<file path="src/rtl/vga_scan_out.sv">
// vga_scan_out: raster timing generator and RGB332->RGB444 pixel output stage for the text GPU.
// Define VGA_TEST_PATTERN_EN to add a test_mode input that replaces pixel data with 8 colour bars.
module vga_scan_out #(
    parameter int   H_ACTIVE    = 640,
    parameter int   H_FP        = 16,
    parameter int   H_SYNC      = 96,
    parameter int   H_BP        = 48,
    parameter int   V_ACTIVE    = 480,
    parameter int   V_FP        = 10,
    parameter int   V_SYNC      = 2,
    parameter int   V_BP        = 33,
    parameter logic SYNC_ACTIVE = 1'b0,
    parameter int   PIPE_DELAY  = 1
) (
    input  logic        clk,
    input  logic        rst_n,
    input  logic        pixel_en,
    input  logic [7:0]  pixel_data,
`ifdef VGA_TEST_PATTERN_EN
    input  logic        test_mode,
`endif
    output logic [19:0] address,
    output logic        v_sync,
    output logic        vga_hs,
    output logic        vga_vs,
    output logic [3:0]  vga_r,
    output logic [3:0]  vga_g,
    output logic [3:0]  vga_b,
    output logic        active,
    output logic        frame_start
);

    localparam int H_TOTAL = H_ACTIVE + H_FP + H_SYNC + H_BP;
    localparam int V_TOTAL = V_ACTIVE + V_FP + V_SYNC + V_BP;

    localparam logic [9:0] H_LAST = 10'(H_TOTAL - 1);
    localparam logic [9:0] V_LAST = 10'(V_TOTAL - 1);
    localparam logic [9:0] H_ACT  = 10'(H_ACTIVE);
    localparam logic [9:0] V_ACT  = 10'(V_ACTIVE);
    localparam logic [9:0] HS_BEG = 10'(H_ACTIVE + H_FP);
    localparam logic [9:0] HS_END = 10'(H_ACTIVE + H_FP + H_SYNC);
    localparam logic [9:0] VS_BEG = 10'(V_ACTIVE + V_FP);
    localparam logic [9:0] VS_END = 10'(V_ACTIVE + V_FP + V_SYNC);

    generate
        if (PIPE_DELAY < 0 || PIPE_DELAY > 4 || H_TOTAL > 1023 || V_TOTAL > 1023) begin : g_bad_param
            $error("vga_scan_out: PIPE_DELAY must be 0..4 and raster totals must fit 10 bits");
        end
    endgenerate

    logic [9:0] h_cnt;
    logic [9:0] v_cnt;
    logic       raw_act;
    logic       raw_hs;
    logic       raw_vs;

    always_ff @(posedge clk or negedge rst_n) begin
        if (!rst_n) begin
            h_cnt <= '0;
            v_cnt <= '0;
        end else if (pixel_en) begin
            if (h_cnt == H_LAST) begin
                h_cnt <= '0;
                v_cnt <= (v_cnt == V_LAST) ? 10'd0 : v_cnt + 10'd1;
            end else begin
                h_cnt <= h_cnt + 10'd1;
            end
        end
    end

    // The counters themselves are the address register, so it is valid through blanking too.
    assign address = {v_cnt, h_cnt};

    assign raw_act = (h_cnt < H_ACT) && (v_cnt < V_ACT);
    assign raw_hs  = (h_cnt >= HS_BEG) && (h_cnt < HS_END);
    assign raw_vs  = (v_cnt >= VS_BEG) && (v_cnt < VS_END);
    assign v_sync  = raw_vs ? SYNC_ACTIVE : ~SYNC_ACTIVE;

`ifdef VGA_TEST_PATTERN_EN
    localparam int DW = 13;
    logic [DW-1:0] stage0;
    assign stage0 = {h_cnt, raw_act, raw_hs, raw_vs};
`else
    localparam int DW = 3;
    logic [DW-1:0] stage0;
    assign stage0 = {raw_act, raw_hs, raw_vs};
`endif

    logic [DW-1:0] dly;

    generate
        if (PIPE_DELAY == 0) begin : g_no_pipe
            assign dly = stage0;
        end else begin : g_pipe
            logic [DW-1:0] pipe [PIPE_DELAY];
            always_ff @(posedge clk or negedge rst_n) begin
                if (!rst_n) begin
                    for (int i = 0; i < PIPE_DELAY; i++) pipe[i] <= '0;
                end else if (pixel_en) begin
                    pipe[0] <= stage0;
                    for (int i = 1; i < PIPE_DELAY; i++) pipe[i] <= pipe[i-1];
                end
            end
            assign dly = pipe[PIPE_DELAY-1];
        end
    endgenerate

    logic [7:0] pix;

`ifdef VGA_TEST_PATTERN_EN
    localparam logic [9:0] BAR_W = 10'(H_ACTIVE / 8);
    logic [9:0] bar_idx;
    logic [7:0] bar_col;

    assign bar_idx = dly[12:3] / BAR_W;

    always_comb begin
        bar_col = 8'h00;
        case (bar_idx)
            10'd0:   bar_col = 8'hFF;
            10'd1:   bar_col = 8'hE0;
            10'd2:   bar_col = 8'h1C;
            10'd3:   bar_col = 8'h03;
            10'd4:   bar_col = 8'hFC;
            10'd5:   bar_col = 8'h1F;
            10'd6:   bar_col = 8'hE3;
            default: bar_col = 8'h00;
        endcase
    end

    assign pix = test_mode ? bar_col : pixel_data;
`else
    assign pix = pixel_data;
`endif

    always_ff @(posedge clk or negedge rst_n) begin
        if (!rst_n) begin
            vga_hs      <= ~SYNC_ACTIVE;
            vga_vs      <= ~SYNC_ACTIVE;
            active      <= 1'b0;
            vga_r       <= '0;
            vga_g       <= '0;
            vga_b       <= '0;
            frame_start <= 1'b0;
        end else begin
            frame_start <= pixel_en && (h_cnt == H_LAST) && (v_cnt == V_LAST);
            if (pixel_en) begin
                active <= dly[2];
                vga_hs <= dly[1] ? SYNC_ACTIVE : ~SYNC_ACTIVE;
                vga_vs <= dly[0] ? SYNC_ACTIVE : ~SYNC_ACTIVE;
                if (dly[2]) begin
                    vga_r <= {pix[7:5], pix[7]};
                    vga_g <= {pix[4:2], pix[4]};
                    vga_b <= {pix[1:0], pix[1:0]};
                end else begin
                    vga_r <= '0;
                    vga_g <= '0;
                    vga_b <= '0;
                end
            end
        end
    end

endmodule

</file>
<file path="config.mk">
export PLATFORM = asap7
export DESIGN_NAME = vga_scan_out
export DESIGN_NICKNAME = d
export VERILOG_FILES = /design/src/rtl/vga_scan_out.sv
export SDC_FILE = /design/constraint.sdc
export NUM_CORES = 1
export LEC_CHECK = 0
export ABC_AREA = 1
export BUFFER_PORTS_ARGS = -buffer_cell BUFx3_ASAP7_75t_R
export CORE_UTILIZATION = 35
export CORNER = TC
export DETAILED_ROUTE_END_ITERATION = 10
export GPL_TIMING_DRIVEN = 0
export SLEW_MARGIN = 20
export SYNTH_ARGS = -nofsm -noshare
export SYNTH_HDL_FRONTEND = slang
export SYNTH_SLANG_ARGS = --single-unit
</file>
<file path="constraint.sdc">
# times in ps, capacitances in fF
create_clock -name clk -period 450 [get_ports clk]
set_input_delay 67.5 -clock clk [delete_from_list [all_inputs] [get_ports clk]]
set_output_delay 67.5 -clock clk [all_outputs]
set_load 2 [all_outputs]
</file>
==> results of run 1 <==
## critical path: cells and delay by family, from the launching register on
family	cells	cell delay, ps
buffers and inverters	1	23
AND/OR/NAND/NOR	4	104
flip-flops	1	84
## sequential cells by signal, summed over array words and instances, names as in the netlist
name and flops:
frame_start 1, vga_b 2, h_cnt 10, vga_hs 1, vga_r 3, vga_g 3
vga_vs 1, dly 3, active 1, v_cnt 10
## per-stage QoR
step / hold slack (ps) / setup slack, ps / instances / power [mW] / util
finish: 22.48 / 117.0 / 350 / 0.3342 / 0.4587
global route: 20.81 / 100.9 / 350 / 0.3484 / 0.4587
CTS: 22.89 / 113.6 / 350 / 0.3382 / 0.4587
detailed placement: 62.25 / 181.7 / 342 / 0.2822 / 0.4495
global placement: 60.36 / 183.3 / 342 / 0.2813 / 0.4495
floorplan: 40.83 / 208.3 / 230 / 0.2356 / -
## where the power goes
group | switching [mW] | total (mW) | internal (mW) | leakage [nW]
logic | 0.0766 | 0.147 | 0.0703 | 17.0
registers | 0.0239 | 0.131 | 0.107 | 5.98
clock network | 0.0336 | 0.0566 | 0.0230 | 0.853
## placed cells by master (no fill, tap or decap), drive strengths merged, types with 4 or more instances in the layout
cell type,instances
AND3,4
NAND2,19
XOR2,11
OAI21,19
AOI21,5
BUF,61
TIEHI,35
NOR2,20
DFFASRHQN,35
INV,40
AO22,8
AND2,5
## area by class of cell
cell class | count | area, um2
buffer | 9 | 0.7144
clock buffer | 6 | 0.5686
clock inverter | 2 | 0.1750
fill | 449 | 43.49
inverter | 38 | 1.808
multi-input combinational | 113 | 12.85
sequential | 35 | 13.27
tap | 66 | 1.925
tie | 35 | 1.531
timing repair buffer | 46 | 4.024
## worst max-delay path by stage
stage	endpoint	slack, ps	cells past startpoint
2_1_floorplan	v_cnt[3]$_DFFE_PN0P_	208	7
3_3_place_gp	v_sync	183	5
3_5_place_dp	v_sync	182	5
4_1_cts	v_sync	114	5
5_1_grt	v_sync	101	5
6_report	v_sync	117	5
## cells in the mapped netlist, types with 4 or more instances
master / instances / area share
DFFASRHQNx1: 35 / 0.46
INVx1: 29 / 0.044
OAI21x1: 19 / 0.077
NAND2x1: 17 / 0.052
NOR2x1: 17 / 0.052
XOR2x2: 11 / 0.062
AO22x1: 8 / 0.037
INVx2: 8 / 0.016
BUFx2: 7 / 0.018
AND2x2: 5 / 0.015
AOI21x1: 5 / 0.020
AND3x1: 4 / 0.012
## metal layers
layer / wire, um / vias up / track usage
M3: 243 / 86 / 0.1036
M6: 0 / 0 / 0
M7: 0 / - / 0
M2: 220 / 1065 / 0.1271
M5: 17 / 0 / 0.01775
M1: - / 749 / -
M4: 38 / 29 / 0.02332
## logic make-up (layout without fill, tap and decap cells)
| family | Yosys count | in the layout | synth area share |
|---|---|---|---|
| AND/OR/NAND/NOR | 62 | 62 | 0.2211 |
| buffers and inverters | 47 | 101 | 0.08795 |
| AO/OA/AOI/OAI | 39 | 39 | 0.1596 |
| flip-flops | 35 | 35 | 0.4626 |
| XOR/XNOR | 12 | 12 | 0.06711 |
| other | 1 | 35 | 0.001525 |
==> flow_summary.ini, run 1 <==
[run_status]
status = finished clean

[clock_network]
ctsHoldBuffers = 0
cts_tree = built
htreeDepth = 2
clock_sinks = 35
cts.clk_slew.worst_paths_ps = 36
cts-root-buf = BUFx2
clock_latency_ps = 53
cts_setup_buffers = 0
cts_made_buffers = 5
clockBufferDepth = 2
post_cts_resized = 0

[synthesis]
ys.flop_type = DFFASRHQNx1
synth_cell_types = 30
syn_inst = 196
yosys_register_bits = 35
avgSynthCellArea_um2 = 0.1463
syn_area_um2 = 28.68
yosys_warnings = 1
synthArstFlopShare = 1.000
ys_seq_area_frac = 0.4626

[critical_path]
cpMaxStageDelayCell = DFFASRHQNx1
r2r_cells = 7
crit_start = v_cnt[6]$_DFFE_PN0P_
critPathLaunchType = flop
crit_top_cell = NOR2x1
r2r_setup_slack_ps = 181
crit_path_max_incr_delay_ps = 84
path_cells = NOR2x1 -> NAND3x1 -> NOR2x1 -> NAND2x1 -> BUFx3
r2r_end = v_cnt[1]$_DFFE_PN0P_
arrival_ps = 266
required_ps = 383
r2r-start = h_cnt[8]$_DFFE_PN0P_
critPathKind = reg2out
cp-end-kind = output pin
cp_max_fo = 5

[cells_and_area]
drive_above_1_share = 0.3451
num_antenna_cells = 0
finalInstanceArea_um2 = 36.86
layout.nets = 294
syn_to_final_growth_pct = 28.52

[min_path]
hold_path.class = in2async

[sta]
fin_skew_ps = 5.079
slew_headroom = 0.6522
rsz0062_at_grt = no
fmax_mhz = 3003
worst_slew_pin_slew_ps = 111.3
finalHoldViolations = 0
finalSetupViolations = 0
fin_crit_sh = 0.7401
slew_violations = 0
final.min_clock_period_ps = 333.0
tns_ps = 0

[global_routing]
grt_pass1_wl_um = 871
grt.overflow.total = 0
grt_pass1_vias = 1861
grt.total_usage = 0.05523
grt_max_degree = 36

[power]
vdd_drop_max_uv = 2065
power_density_nw_per_um2 = 9067
p_leak_nw = 23.81

[routing]
drc = 0
wl_per_cell_um = 1.486
drt-total-wl_um = 520
drtAntennaViolNets = 0
dr_total_vias = 1929
drtIter0Drc = 32
dr.pass1.iters = 3
via_per_inst = 5.511

[die]
rows = 33
start_util = 0.3569
fp.dieH_um = 11.05
die_area_um2 = 122.1
io-pin-count = 48
die_w_um = 11.05
core_um2 = 80.35

[job]
cap_viol_max_count = 0

[placed_design]
place_area_um2 = 36.11
dp.final_hpwl_um = 396.1
io_buffers = 46
routabilityCongestion = 0.4935
Note: power is estimated with default switching activity, not from simulation.
==> run 2: changes to the inputs <==
- ABC_AREA: 1 -> 0
- clock period: 450 -> 300 ps (I/O delays scaled with it)
==> flow_summary.ini, run 2 <==
[critical_path]
r2r_end = v_cnt[9]$_DFFE_PN0P_
cp_max_fo = 6
required_ps = 255
crit_path_max_incr_delay_ps = 81
r2r_cells = 7
cpMaxStageDelayCell = DFFASRHQNx1
crit_buf_inv = 1
arrival_ps = 244
path_cells = OR4x1 -> OR3x1 -> BUFx3
critPathKind = reg2out
r2r-start = h_cnt[3]$_DFFE_PN0P_
crit_family = simple AND/OR/NAND/NOR gates
cp-end-kind = output pin
critPathLaunchType = flop
r2r_setup_slack_ps = 13

[routing]
drt-total-wl_um = 472
dr_total_vias = 1761
drtAntennaViolNets = 0
drc = 0
dr.pass1.iters = 3
wl_per_cell_um = 1.448
via_per_inst = 5.402
drtIter0Drc = 22

[power]
power_density_nw_per_um2 = 12480
p_leak_nw = 23.85
vdd_drop_max_uv = 3346

[sta]
worst_slew_pin_slew_ps = 110.4
slew_headroom = 0.6551
slew_violations = 0
rsz0062_at_grt = no
tns_ps = 0
finalSetupViolations = 0
final.min_clock_period_ps = 289.3
fin_skew_ps = 4.565
finalHoldViolations = 0
fin_crit_sh = 0.9642
fmax_mhz = 3457

[cells_and_area]
top_regs = h_cnt (10), v_cnt (10)
drive_above_1_share = 0.3712
layout.nets = 274
utilization = 0.4806
layout_common_cells = BUFx3 (53), DFFASRHQNx1 (35), TIEHIx1 (35), INVx1 (32), AO21x1 (13)
finalInstanceArea_um2 = 33.88
syn_to_final_growth_pct = 34.02
layout_commonest_cell = BUFx3
num_antenna_cells = 0

[global_routing]
grt.overflow.total = 0
grt_pass1_vias = 1740
grt.total_usage = 0.05616
grt_pass1_wl_um = 795
grt_max_degree = 36

[die]
die_area_um2 = 110.2
rows = 31
start_util = 0.3586
core_um2 = 70.51
io-pin-count = 48
die_w_um = 10.50
fp.dieH_um = 10.50

[synthesis]
yosysMostFrequentCell = DFFASRHQNx1
syn_inst = 170
ys.flop_type = DFFASRHQNx1
synthArstFlopShare = 1.000
synth_cell_types = 24
ys_seq_area_frac = 0.5248
ys_top_cells_by_count = DFFASRHQNx1 (35), INVx1 (32), AO21x1 (13), OR3x1 (11), XNOR2x2 (11)
avgSynthCellArea_um2 = 0.1487
syn_area_um2 = 25.28
synth.area.top_cells = DFFASRHQNx1 (52%), XNOR2x2 (7.0%), INVx1 (5.5%)
synth_top_area_share = 0.5248
synth_top_cell_by_area = DFFASRHQNx1
yosys_warnings = 1
yosys_register_bits = 35

[clock_network]
cts_tree = built
clockBufferDepth = 2
clock_latency_ps = 52
cts.clk_slew.worst_paths_ps = 32
cts-root-buf = BUFx2
clock_sinks = 35
cts_made_buffers = 5
htreeDepth = 2

[placed_design]
place_area_um2 = 32.69
routabilityCongestion = 0.5080
dp.final_hpwl_um = 354.6
io_buffers = 47

[job]
cap_viol_max_count = 0

[min_path]
hold_path.class = in2async

[run_status]
status = finished clean
==> run 2: per-stage QoR <==
stage | std cells | worst slack, ps | hold slack, ps | total power [mW]
3_3_place_gp | 313 | -1.008 | 56.64 | 0.3228
3_5_place_dp | 313 | -2.259 | 56.52 | 0.3235
6_report | 326 | 10.73 | 2.063 | 0.4228
4_1_cts | 324 | 0.6769 | 2.130 | 0.4182
5_1_grt | 326 | 1.624 | 0.9501 | 0.4402
2_1_floorplan | 204 | 7.144 | 18.33 | 0.2686
==> run 2: how the worst max path moves through the flow <==
stage / startpoint / to / slack [ps] / cells after the start
after CTS: h_cnt[2]$_DFFE_PN0P_ / v_cnt[7]$_DFFE_PN0P_ / 0.7 / 7
final: v_cnt[5]$_DFFE_PN0P_ / v_sync / 11 / 3
after detailed placement: h_cnt[4]$_DFFE_PN0P_ / v_cnt[7]$_DFFE_PN0P_ / -2 / 7
after global placement: h_cnt[2]$_DFFE_PN0P_ / v_cnt[7]$_DFFE_PN0P_ / -1 / 7
after global routing: v_cnt[5]$_DFFE_PN0P_ / v_sync / 2 / 3
after floorplan: h_cnt[4]$_DFFE_PN0P_ / v_cnt[7]$_DFFE_PN0P_ / 7 / 7
==> run 2: routing by layer <==
metal,global-route usage,routed length [um],vias up
M7,0,0,-
M6,0,0,0
M5,0.02256,22,0
M4,0.02351,45,27
M3,0.1034,205,109
M2,0.1275,199,930
M1,-,-,695
==> run 2: power by group <==
part	leakage (nW)	internal, mW	switching (mW)
Clock	0.964	0.0433	0.0459
Combinational	16.9	0.0909	0.0750
Sequential	6.02	0.146	0.0221
Total	23.9	0.280	0.143
==> run 2: what timing repair did <==
| item | in CTS | in global routing |
|---|---|---|
| pin swaps | 2 | 3 |
| hold buffers | 0 | 0 |
| setup endpoints to repair | 2 | 4 |
| setup buffers | 3 | 3 |
| resized for setup | 0 | 0 |
==> run 2: logic make-up (layout without fill, tap and decap cells) <==
logic type	Yosys count	in the layout	synth area share
AO/OA/AOI/OAI	24	24	0.09631
XOR/XNOR	14	14	0.09054
buffers and inverters	44	104	0.09343
flip-flops	35	35	0.5248
other	1	35	0.001730
AND/OR/NAND/NOR	52	52	0.1932
==> run 2: area by class of cell <==
cell class	instances	area [um2]
Tie cell	35	1.531
Timing Repair Buffer	53	4.636
Clock buffer	7	0.7436
Fill cell	424	36.63
Clock inverter	1	0.07290
Sequential cell	35	13.27
Multi-Input combinational cell	90	9.608
Inverter	36	1.633
Tap cell	62	1.808
Buffer	7	0.5832
